--- config.mk ---
export PLATFORM = ihp-sg13g2
export DESIGN_NAME = rf_wb_arbiter
export DESIGN_NICKNAME = d
export VERILOG_FILES = /design/src/rtl/rf_wb_arbiter.sv
export SDC_FILE = /design/constraint.sdc
export NUM_CORES = 1
export LEC_CHECK = 0
export ABC_CLOCK_PERIOD_IN_PS = 1400
export BUFFER_PORTS_ARGS = -buffer_cell sg13g2_buf_2
export CORE_MARGIN = 20
export CORE_UTILIZATION = 52
export CTS_CLUSTER_DIAMETER = 150
export CTS_CLUSTER_SIZE = 6
export DETAILED_ROUTE_END_ITERATION = 10
export PLACE_DENSITY = 0.9
export SYNTH_ARGS = -nofsm -noshare
export SYNTH_HDL_FRONTEND = slang
export SYNTH_SLANG_ARGS = --single-unit
--- constraint.sdc ---
create_clock -name clk -period 1.4 [get_ports clk]
set_input_delay 0.28 -clock clk [delete_from_list [all_inputs] [get_ports clk]]
set_output_delay 0.28 -clock clk [all_outputs]
set_load 0.02 [all_outputs]
--- src/rtl/rf_wb_arbiter.sv ---
// rf_wb_arbiter
// -------------
// Shares the single register-file write port between two writeback sources.
// Source A carries ALU results and source M carries memory-load results.
// Each source uses a valid/ready handshake, and at most one request is
// granted per cycle. The granted write is registered, then presented to the
// register file on the following cycle (RD/WRD/Wreg).
//
// Arbitration:
//   - A single requester always wins.
//   - Both requesting the same rd: M wins, because the load is older.
//     rr_last is then set to 1.
//   - Both requesting different rd: the source that did not win the last
//     contention wins, and rr_last records the winner.
//   - A grant to rd==0 consumes the slot but never raises Wreg.
//
// Optional build macro: RF_WB_BYPASS_EN
//   When it is defined, the block adds combinational read forwarding of the
//   registered-but-uncommitted write onto the two register-file read ports.
//
// Ports:
//   clk, reset          clock, synchronous active-high reset
//   a_valid/a_rd/a_data ALU write request      a_ready  accepted this cycle
//   m_valid/m_rd/m_data load write request     m_ready  accepted this cycle
//   RD, WRD, Wreg       register-file write address / data / enable
//   conflict_cnt        saturating count of cycles with both valids high
//   rr_last             last contention winner (0=A, 1=M)
//   R1, R2, s1_rf, s2_rf, s1_fwd, s2_fwd   (RF_WB_BYPASS_EN only)
module rf_wb_arbiter #(
  parameter int AW = 6,
  parameter int DW = 32,
  parameter int CW = 16
) (
  input  logic          clk,
  input  logic          reset,
  input  logic          a_valid,
  input  logic [AW-1:0] a_rd,
  input  logic [DW-1:0] a_data,
  output logic          a_ready,
  input  logic          m_valid,
  input  logic [AW-1:0] m_rd,
  input  logic [DW-1:0] m_data,
  output logic          m_ready,
  output logic [AW-1:0] RD,
  output logic [DW-1:0] WRD,
  output logic          Wreg,
  output logic [CW-1:0] conflict_cnt,
  output logic          rr_last
`ifdef RF_WB_BYPASS_EN
  ,
  input  logic [AW-1:0] R1,
  input  logic [AW-1:0] R2,
  input  logic [DW-1:0] s1_rf,
  input  logic [DW-1:0] s2_rf,
  output logic [DW-1:0] s1_fwd,
  output logic [DW-1:0] s2_fwd
`endif
);

  typedef enum logic [1:0] {
    GNT_NONE = 2'd0,
    GNT_A    = 2'd1,
    GNT_M    = 2'd2
  } grant_e;

  grant_e          grant;
  logic [AW-1:0]   sel_rd;
  logic [DW-1:0]   sel_data;
  logic            both_valid;

  logic            wreg_q,  wreg_d;
  logic [AW-1:0]   rd_q;
  logic [DW-1:0]   data_q;
  logic [CW-1:0]   cnt_q,   cnt_d;
  logic            rr_q,    rr_d;

  // Saturating increment for the contention counter.
  function automatic logic [CW-1:0] sat_inc(input logic [CW-1:0] v);
    if (v == {CW{1'b1}}) return v;
    return v + CW'(1);
  endfunction

  assign both_valid = a_valid && m_valid;

  // Grant decision (combinational; no grants while reset is held)
  always_comb begin
    grant = GNT_NONE;
    rr_d  = rr_q;
    if (!reset) begin
      if (both_valid) begin
        if (a_rd == m_rd) begin
          grant = GNT_M;
        end else if (rr_q) begin
          grant = GNT_A;
        end else begin
          grant = GNT_M;
        end
        rr_d = (grant == GNT_M);
      end else if (a_valid) begin
        grant = GNT_A;
      end else if (m_valid) begin
        grant = GNT_M;
      end
    end
  end

  assign a_ready  = (grant == GNT_A);
  assign m_ready  = (grant == GNT_M);
  assign sel_rd   = (grant == GNT_M) ? m_rd   : a_rd;
  assign sel_data = (grant == GNT_M) ? m_data : a_data;

  // A write to register 0 is swallowed here so the register file never sees it.
  assign wreg_d = (grant != GNT_NONE) && (sel_rd != '0);
  assign cnt_d  = both_valid ? sat_inc(cnt_q) : cnt_q;

  // Output stage: the granted write is registered and committed next cycle
  always_ff @(posedge clk) begin
    if (reset) begin
      wreg_q <= 1'b0;
      rd_q   <= '0;
      data_q <= '0;
      cnt_q  <= '0;
      rr_q   <= 1'b1;
    end else begin
      wreg_q <= wreg_d;
      if (grant != GNT_NONE) begin
        rd_q   <= sel_rd;
        data_q <= sel_data;
      end
      cnt_q  <= cnt_d;
      rr_q   <= rr_d;
    end
  end

  assign RD           = rd_q;
  assign WRD          = data_q;
  assign Wreg         = wreg_q;
  assign conflict_cnt = cnt_q;
  assign rr_last      = rr_q;

`ifdef RF_WB_BYPASS_EN
  // Forward the pending write. The reset term keeps a write that is being
  // discarded from leaking through during the reset cycle.
  assign s1_fwd = (!reset && wreg_q && (rd_q == R1) && (R1 != '0)) ? data_q : s1_rf;
  assign s2_fwd = (!reset && wreg_q && (rd_q == R2) && (R2 != '0)) ? data_q : s2_rf;
`endif

endmodule

* Word-level counts from Yosys, hierarchy flattened
Cells that the tools add are included.
Storage, ports and cells: output and inout port bits 58, word-level logic and storage cells 29, bits of input ports 80, flip-flop bits (word level) 56
Operators by class: multiplexer cells 12, reduce and logical (&&, ||, !) cells 5, add/sub/neg operators 1, equality and inequality tests 6
Operators with widths (number):
- $mux 32 | 1
- $add 16x1->16 const B | 1
- $eq 16x16->1 const B | 1
- $mux 16 | 1
- $mux 2 | 8
- $eq 6x6->1 | 1
- $mux 6 | 1
- $reduce_bool 6->1 | 1
- $eq 2x2->1 const B | 2
- $eq 2x1->1 const B | 1
- $logic_and 1x1->1 | 2
- $ne 2x2->1 const B | 1
- $reduce_and 2->1 | 1
- $reduce_bool 2->1 | 1
- $mux 1 | 1

* Depth between registers and ports, before layout
Gate-level depths: netlist of the first run.
word-level depth 10, depth in mapped cells 8

* Least setup slack after synthesis of the first run
Ideal clock, no wire load.
path type input -> output, start point in m_rd[0], end point out a_ready, slack 132 ps, data arrival time 988 ps, stages on the path 6, data required time 1120 ps, path through xor2_1 nor4_2 a21oi_1 buf_4 nor2b_1 nor3_1
Between the ends: word-level cells in the longest chain between the ends 7
Ends and longest elaborated chain:
- start, declared | line 41 | input logic [AW-1:0] m_rd,
- $eq 6x6->1 | line 91 | if (a_rd == m_rd) begin
- $mux 2 | line 91
- $mux 2 | line 90 | if (both_valid) begin
- $mux 2 | line 89 | if (!reset) begin
- $mux 2 | line 90
- $mux 2 | line 89
- $eq 2x1->1 | line 107 | assign a_ready = (grant == GNT_A);
- end, declared | line 39 | output logic a_ready,
No other way between the ends. The select of a mux whose other input is x is not followed.

* Worst setup path in the final report of the first run
start point in a_rd[0], end point out a_ready
Between the ends: word-level cells in the longest chain between the ends 7
Ends and longest elaborated chain:
- start, declared | line 37 | input logic [AW-1:0] a_rd,
- $eq 6x6->1 | line 91
- $mux 2 | line 91
- $mux 2 | line 90
- $mux 2 | line 89
- $mux 2 | line 90
- $mux 2 | line 89
- $eq 2x1->1 | line 107
No other way between the ends. The select of a mux whose other input is x is not followed.

==> results of run 1 <==
==> area by class of cell <==
class	count	area, um^2
repair buffers	191	1670
multi-input cells	301	3080
fillers	557	3360
flip-flops and latches	56	2740
inverters	36	196
tie cells	56	406
clock buffers	9	131
==> Yosys cell counts (8+ instances only) <==
cell / count
sg13g2_buf_2: 8
sg13g2_a21oi_1: 57
sg13g2_inv_1: 36
sg13g2_xnor2_1: 9
sg13g2_nor3_1: 8
sg13g2_buf_1: 17
sg13g2_mux2_1: 29
sg13g2_nor2_1: 20
sg13g2_o21ai_1: 42
sg13g2_a22oi_1: 28
sg13g2_dfrbpq_1: 56
sg13g2_nand2b_1: 11
sg13g2_nand2_1: 64
==> logic make-up (layout without fill, tap and decap cells) <==
group | after synthesis | count (layout) | share of synthesized area, %
AND/OR/NAND/NOR | 128 | 128 | 17.3
XOR/XNOR | 15 | 15 | 3.46
other | 1 | 56 | 0.115
flip-flops | 56 | 56 | 43.6
buffers and inverters | 67 | 236 | 7.61
AO/OA/AOI/OAI | 129 | 129 | 19.5
multiplexers | 29 | 29 | 8.36
==> layer usage <==
metal | global-route usage (%) | share of wire (%)
Metal3 | 14.5 | 43
Metal4 | 0 | 3.7
Metal2 | 25.3 | 53
Metal5 | 0 | 0.012
==> timing repair <==
action	CTS	global route
gates resized for setup	0	2
setup buffers	0	5
endpoints found under the setup margin	0	1
==> sequential cells by signal (all words and copies together) (netlist names) <==
signal        cells
WRD              32
Wreg              1
rr_last           1
conflict_cnt     16
RD                6
==> worst min-delay path: cells and delay by family <==
| kind | cells | cell delay [ps] |
|---|---|---|
| AND/OR/NAND/NOR | 1 | 30 |
| buffers and inverters | 1 | 60 |
| AO/OA/AOI/OAI | 1 | 50 |
==> report_power, final <==
group	switching [mW]	internal, mW
combinational	0.338	0.267
sequential	0.0349	2.26
clock	0.346	0.238
==> worst max-delay path by stage <==
stage	startpoint	to	slack [ps]	cells after the start
after global placement	a_rd[0]	WRD[6]	40	8
after detailed placement	a_rd[3]	WRD[5]	-50	8
after global routing	a_rd[0]	a_ready	20	8
final	a_rd[0]	a_ready	80	8
after CTS	a_rd[3]	a_ready	40	8
after floorplan	m_rd[0]	a_ready	130	6
==> flow_metrics.tcl, run 1 <==
set metrics [dict create \
    run_status "completed" \
    leakage_nw 256 \
    synth_cell_type_count 30 \
    total_iterations_of_the_first_detailed_routing_run 4 \
    cts.path.max_buffers 2 \
    power.density_cell_area_nw_per_um2 424 \
    hp-start "a_data[11]" \
    cts_hold_repair.buffers 0 \
    route.metal4.wl_um 602 \
    end_kind "primary output" \
    grt_overflow_total 0 \
    vdd_ir_drop_max_uv 6240 \
    track_usage_pct 9.64 \
    most_frequent_cells_in_the_layout "143 x sg13g2_buf_2, 64 x sg13g2_nand2_1, 57 x sg13g2_a21oi_1" \
    synth.top_cells.by_area "sg13g2_dfrbpq_1 44%, sg13g2_mux2_1 8.4%, sg13g2_a21oi_1 8.2%, sg13g2_nand2_1 7.4%, sg13g2_o21ai_1 6.1%" \
    die-area_um2 22500 \
    worst_slew_pin_slew_ps 266 \
    reg2reg_slack_ps 140 \
    finalWorstSetupSlack_ps 78.7 \
    final_hold_viol_count 0 \
    worst-setup-path-type "primary input to primary output" \
    yosysWarnings 1 \
    finalMaxSlewViolations 0 \
    dpl-instance-area_um2 8040 \
    tritoncts.num_buffers 9 \
    finalCritPeriodShare_pct 94.4 \
    finish.cell_count_without_fillers 649 \
    crit_chain "buf_2, xor2_1, nor4_2, a21oi_1, buf_4, nor2b_2, nor3_2, buf_2" \
    routabilityCongestion 0.553 \
    hold_class "primary input to flop" \
    rows 28 \
    critPathSlowestCell "sg13g2_nor4_2" \
    number_of_vias_per_cell 5.69 \
    dp_worst_setup_slack_ps -49.8 \
    clk_pin_slew_worst_paths_ps 50 \
    n_tap_cell 0 \
    setup_repair_after_global_routing_missed_its_margin "no" \
    drc 0 \
    path_buf_inv 3 \
    port_buffers 137 \
    layout-area-overhead-vs-synth_pct 30.6 \
    max_freq_mhz 757 \
    io-pin-count 138 \
    cts.sinks 56 \
    grt_pass1_wl_um 24400 \
    drt.antenna.violating_nets 0 \
    grt_max_degree 9 \
    worstHoldPathCells 3 \
    library_cell_with_the_largest_summed_area_after_synthesis "sg13g2_dfrbpq_1" \
    clkLatencyLatePin_ps 240 \
    dp.cells 635 \
    cp.arrival_ps 1040 \
    hpwlAfterDp_um 13400 \
    crit-reg2reg-launch "conflict_cnt[0]" \
    fanout_violations 0 \
    fin_util_pct 71.0 \
    design_power_total_mw 3.49 \
    syn_avg_cell_area_um2 14.8 \
    synth.cell_area_um2 6290 \
    cp_common_cell "sg13g2_buf_2" \
    design.final.nets 731 \
    netlist_instances 425 \
    antenna_found_initial 0 \
    timing.max_slew.rel_slack_pct 89.4 \
    post_route_cells_drive_above_1_share_pct 24.7 \
    fp.dieH_um 150 \
    cts_root_buf "sg13g2_buf_4" \
    detailroute.via_count 3693 \
    coreArea_um2 11600 \
    start_util_pct 54.3 \
    critPathMaxFanout 6 \
    holdPathEnd "WRD[11]" \
    chipWidth_um 150 \
    path_delay_family "buffers and inverters" \
    cts_tree "done" \
    synth_top_area_share_pct 43.6 \
    register_bit_count_reported_by_yosys 56 \
    routedLengthmetal2_um 8560 \
    synth-seq-area-share_pct 43.6 \
    drt-initial-drc-count 317 \
    final.min_clock_period_ps 1320 \
    final_common_cell "sg13g2_buf_2" \
    routed_wire_length_per_instance_um 25.0 \
    wl_metal3_um 7030 \
    htree_levels 3 \
    reg2regPathDepth 5 \
    finish.instance_area_um2 8220 \
    final-setup-viol-count 0 \
    timing.setup.tns_ps 0 \
    final.setup_skew_ps 4.36 \
    hold-worst-slack_ps 215 \
    worstPathRequired_ps 1120 \
    synth_ff_type "sg13g2_dfrbpq_1" \
    timing.max_cap.violations 0 \
    first_global_vias 3725 \
    regToRegEndpoint "conflict_cnt[9]" \
    totalWireLength_um 16200 \
    critical_path.max_stage_delay_ps 180 \
    ant_diodes 0 \
    critical_path.startpoint_type "primary input" \
]
(Power assumes the default switching activity.)
==> run 2, diff against run 1 <==
- CTS_BUF_LIST: unset -> sg13g2_buf_4 sg13g2_buf_8 sg13g2_buf_16
- REMOVE_ABC_BUFFERS: unset -> 1
- SLEW_MARGIN: unset -> 20
==> flow_metrics.tcl, run 2 (synthesized netlist as in run 1, its figures left out) <==
set metrics [dict create \
    run_status "completed" \
    fanout_violations 0 \
    vdd_ir_drop_max_uv 4950 \
    crit_chain "buf_2, xor2_1, nor4_2, a21oi_1, buf_4, nor2b_1, nor3_1, buf_2" \
    timing.max_cap.violations 0 \
    chipWidth_um 150 \
    rows 28 \
    critical_path.max_stage_delay_ps 180 \
    start_util_pct 54.3 \
    htree_levels 3 \
    most_frequent_cells_in_the_layout "142 x sg13g2_buf_2, 64 x sg13g2_nand2_1, 57 x sg13g2_a21oi_1" \
    cts_tree "done" \
    port_buffers 137 \
    setup_repair_after_global_routing_missed_its_margin "no" \
    finalMaxSlewViolations 0 \
    hpwlAfterDp_um 13600 \
    final.min_clock_period_ps 1330 \
    critPathMaxFanout 5 \
    cp.arrival_ps 1050 \
    ant_diodes 0 \
    routabilityCongestion 0.556 \
    max_freq_mhz 752 \
    route.metal4.wl_um 979 \
    design.final.nets 725 \
    routed_wire_length_per_instance_um 25.6 \
    finalCritPeriodShare_pct 95.0 \
    coreArea_um2 11600 \
    fp.dieH_um 150 \
    highest-signal-layer "Metal5" \
    dp_worst_setup_slack_ps 9.07 \
    cts.path.max_buffers 2 \
    cts_root_buf "sg13g2_buf_4" \
    drt.antenna.violating_nets 0 \
    drt-initial-drc-count 328 \
    drc 0 \
    design_power_total_mw 3.47 \
    cts.repair.resized 0 \
    track_usage_pct 9.73 \
    critical_path.startpoint_type "primary input" \
    worst-setup-path-type "primary input to primary output" \
    wl_metal3_um 5980 \
    register_area_um2 2740 \
    routedLengthmetal2_um 9480 \
    finish.cell_count_without_fillers 643 \
    antenna_found_initial 0 \
    number_of_vias_per_cell 5.74 \
    end_kind "primary output" \
    final.fill_count 574 \
    largest_register_ffs 32 \
    hold_class "primary input to flop" \
    finish.instance_area_um2 8180 \
    dp.cells 633 \
    final.setup_skew_ps 3.56 \
    finalWorstSetupSlack_ps 70.4 \
    io-pin-count 138 \
    hold-worst-slack_ps 215 \
    final_common_cell "sg13g2_buf_2" \
    first_global_vias 3568 \
    cts.sinks 56 \
    die-area_um2 22500 \
    layout-area-overhead-vs-synth_pct 30.0 \
    grt_pass1_wl_um 24400 \
    totalWireLength_um 16400 \
    n_tap_cell 0 \
    worstPathRequired_ps 1120 \
    timing.setup.tns_ps 0 \
    dpl-instance-area_um2 8040 \
    leakage_nw 259 \
    multiInputGateArea_um2 3060 \
    fin_util_pct 70.6 \
    grt_overflow_total 0 \
    total_iterations_of_the_first_detailed_routing_run 4 \
    grt_max_degree 9 \
    timing.max_slew.rel_slack_pct 88.8 \
    cp_common_cell "sg13g2_buf_2" \
    final-setup-viol-count 0 \
    clkLatencyLatePin_ps 230 \
    detailroute.via_count 3691 \
    clk_pin_slew_worst_paths_ps 50 \
    worst_slew_pin_slew_ps 280 \
    power.density_cell_area_nw_per_um2 424 \
    tritoncts.num_buffers 9 \
    post_route_cells_drive_above_1_share_pct 24.6 \
    critPathSlowestCell "sg13g2_nor4_2" \
    final_hold_viol_count 0 \
]
## run 2: path summary, 6_finish.rpt
check             slack, ps  cells after the start            start               to
hold / removal          220                      3       a_data[12]          WRD[12]
hold reg to reg         320                      2  conflict_cnt[8]  conflict_cnt[8]
setup / recovery         70                      8          a_rd[3]          a_ready
setup reg to reg        150                      5  conflict_cnt[1]  conflict_cnt[7]
## run 2: where the power goes
part	switching (mW)	internal [mW]
Sequential	0.0345	2.26
Clock	0.334	0.238
Combinational	0.338	0.265
## run 2: critical path, delay by kind of cell
| family | cells | cell delay [ps] |
|---|---|---|
| simple gates | 3 | 280 |
| compound gates | 1 | 100 |
| xor+xnor | 1 | 120 |
| buf+inv | 3 | 270 |
## run 2: layer usage
metal | global-route usage, % | vias up
Metal3 | 12.4 | 171
Metal1 | - | 1875
Metal4 | 0.396 | 2
Metal2 | 28.1 | 1643
Metal5 | 0 | -
## run 2: what timing repair did
| item | 4_1_cts | 5_1_grt |
|---|---|---|
| endpoints found under the setup margin | 0 | 1 |
| setup buffers | 0 | 1 |
| hold buffers | 0 | 0 |
## run 2: final cells by class
type / count / share of cell area (%)
repair buffers: 185 / 20.0
inverters: 36 / 2.40
tie cells: 56 / 4.97
clock buffers: 9 / 1.60
flip-flops and latches: 56 / 33.5
multi-input cells: 301 / 37.5
==> run 3, diff against run 2 <==
==> constraint.sdc (replaced) <==
create_clock -name clk -period 1.4 [get_ports clk]
set_input_delay 0.07 -clock clk [delete_from_list [all_inputs] [get_ports clk]]
set_output_delay 0.07 -clock clk [all_outputs]
set_load 0.02 [all_outputs]
==> flow_metrics.tcl, run 3 (synthesized netlist as in run 1, its figures left out) <==
set metrics [dict create \
    ant_diodes 0 \
    finalCritPeriodShare_pct 89.1 \
    final-setup-viol-count 0 \
    design.final.nets 720 \
    cts.path.max_buffers 2 \
    power.switching_fraction_pct 20.2 \
    globalRoutemetal2Util_pct 27.4 \
    end_kind "flop" \
    timing.max_cap.violations 0 \
    p_int_mw 2.76 \
    final.min_clock_period_ps 1250 \
    die-area_um2 22500 \
    track_usage_pct 9.37 \
    finalWorstSetupSlack_ps 152 \
    dpl-instance-area_um2 7980 \
    dp_worst_setup_slack_ps 174 \
    cp.arrival_ps 1360 \
    final.setup_skew_ps 6.90 \
    port_buffers 137 \
    drc 0 \
    cts_tree "done" \
    grt_overflow_total 0 \
    fp.dieH_um 150 \
    comb_power_share_pct 17.1 \
    register_share_of_total_power_pct 66.4 \
    chipWidth_um 150 \
    clk_pin_slew_worst_paths_ps 50 \
    drt.antenna.violating_nets 0 \
    grt.metal4_usage_pct 0.0625 \
    layout-area-overhead-vs-synth_pct 29.1 \
    power.density_cell_area_nw_per_um2 426 \
    first_global_vias 3500 \
    detailroute.via_count 3725 \
    fanout_violations 0 \
    antenna_found_initial 0 \
    clkLatencyLatePin_ps 230 \
    htree_levels 3 \
    run_status "completed" \
    tritoncts.num_buffers 9 \
    max_freq_mhz 802 \
    cts.sinks 56 \
    grt_max_degree 9 \
    totalWireLength_um 15900 \
    routabilityCongestion 0.552 \
    routed_wire_length_per_instance_um 24.9 \
    hpwlAfterDp_um 13200 \
    total_iterations_of_the_first_detailed_routing_run 4 \
    worst-setup-path-type "flop to flop" \
    leakage_nw 259 \
    number_of_vias_per_cell 5.84 \
    hold_class "primary input to flop" \
    worstPathRequired_ps 1520 \
    grtUsagemetal3_pct 11.9 \
    most_frequent_cells_in_the_layout "143 x sg13g2_buf_2, 64 x sg13g2_nand2_1, 57 x sg13g2_a21oi_1" \
    finish.cell_count_without_fillers 638 \
    critPathMaxFanout 6 \
    cts_root_buf "sg13g2_buf_4" \
    dp.cells 628 \
    critical_path.startpoint_type "flop" \
    io-pin-count 138 \
    gr-max-usage-layer "Metal2" \
    rows 28 \
    finish.instance_area_um2 8120 \
    n_tap_cell 0 \
    grt_pass1_wl_um 23600 \
    worst_slew_pin_slew_ps 324 \
    finalMaxSlewViolations 0 \
    drt-initial-drc-count 253 \
    post_route_cells_drive_above_1_share_pct 24.6 \
    largest_register_ffs 32 \
    design_power_total_mw 3.46 \
    final_common_cell "sg13g2_buf_2" \
    final_hold_viol_count 0 \
    vdd_ir_drop_max_uv 6210 \
    timing.max_slew.rel_slack_pct 87.1 \
    coreArea_um2 11600 \
    fin_util_pct 70.1 \
    start_util_pct 54.3 \
    total_switching_power_uw 698 \
    setup_repair_after_global_routing_missed_its_margin "no" \
    clock_power_share_pct 16.4 \
]
-- run 3: routing by layer --
| metal | routed length (um) | share of wire, % |
|---|---|---|
| Metal2 | 9070 | 57 |
| Metal3 | 5810 | 37 |
| Metal4 | 1020 | 6.4 |
| Metal5 | 0 | 0 |
-- run 3: power by group through the flow --
| stage | combinational, mW | clock [mW] | sequential, mW |
|---|---|---|---|
| global placement | 0.563 | 0 | 2.32 |
| detailed placement | 0.583 | 0 | 2.33 |
| CTS | 0.586 | 0.589 | 2.30 |
| floorplan | 0.256 | 0 | 2.37 |
| global route | 0.645 | 0.643 | 2.30 |
| finish | 0.593 | 0.568 | 2.30 |
-- run 3: area by class of cell --
class,count,area (um^2)
fill,578,3460
sequential,56,2740
tie,56,406
multi-input combinational,301,3060
inverter,36,196
timing repair buffer,180,1580
clock buffer,9,131
-- run 3: worst max-delay path, stage by stage (launching register included) --
cell and delay [ps]:
sg13g2_dfrbpq_1 240, sg13g2_nand3_1 210, sg13g2_or4_1 330, sg13g2_nor3_1 170
sg13g2_xnor2_1 130, sg13g2_nor2_1 50
-- run 3: per-stage QoR --
step                      TNS (ps)  hold WS, ps
final                            0         15.9
after detailed placement         0          253
after CTS                        0        0.635
after global routing             0        0.294
after floorplan              -9370          123
after global placement           0          245
-- run 3: worst paths after layout --
kind | slack [ps] | to | cells after the start | startpoint
max | 150 | conflict_cnt[7] | 5 | conflict_cnt[0]
min | 20 | WRD[13] | 3 | a_data[13]
min reg2reg | 320 | conflict_cnt[4] | 2 | conflict_cnt[4]
max reg2reg | 150 | conflict_cnt[7] | 5 | conflict_cnt[0]
-- run 3: repair_timing --
item                                    in CTS  in global routing
hold buffers                                 0                  1
endpoints found under the setup margin       0                  0
setup buffers                                0                  0
endpoints found under the hold margin        0                  1
resized for setup                            0                  0
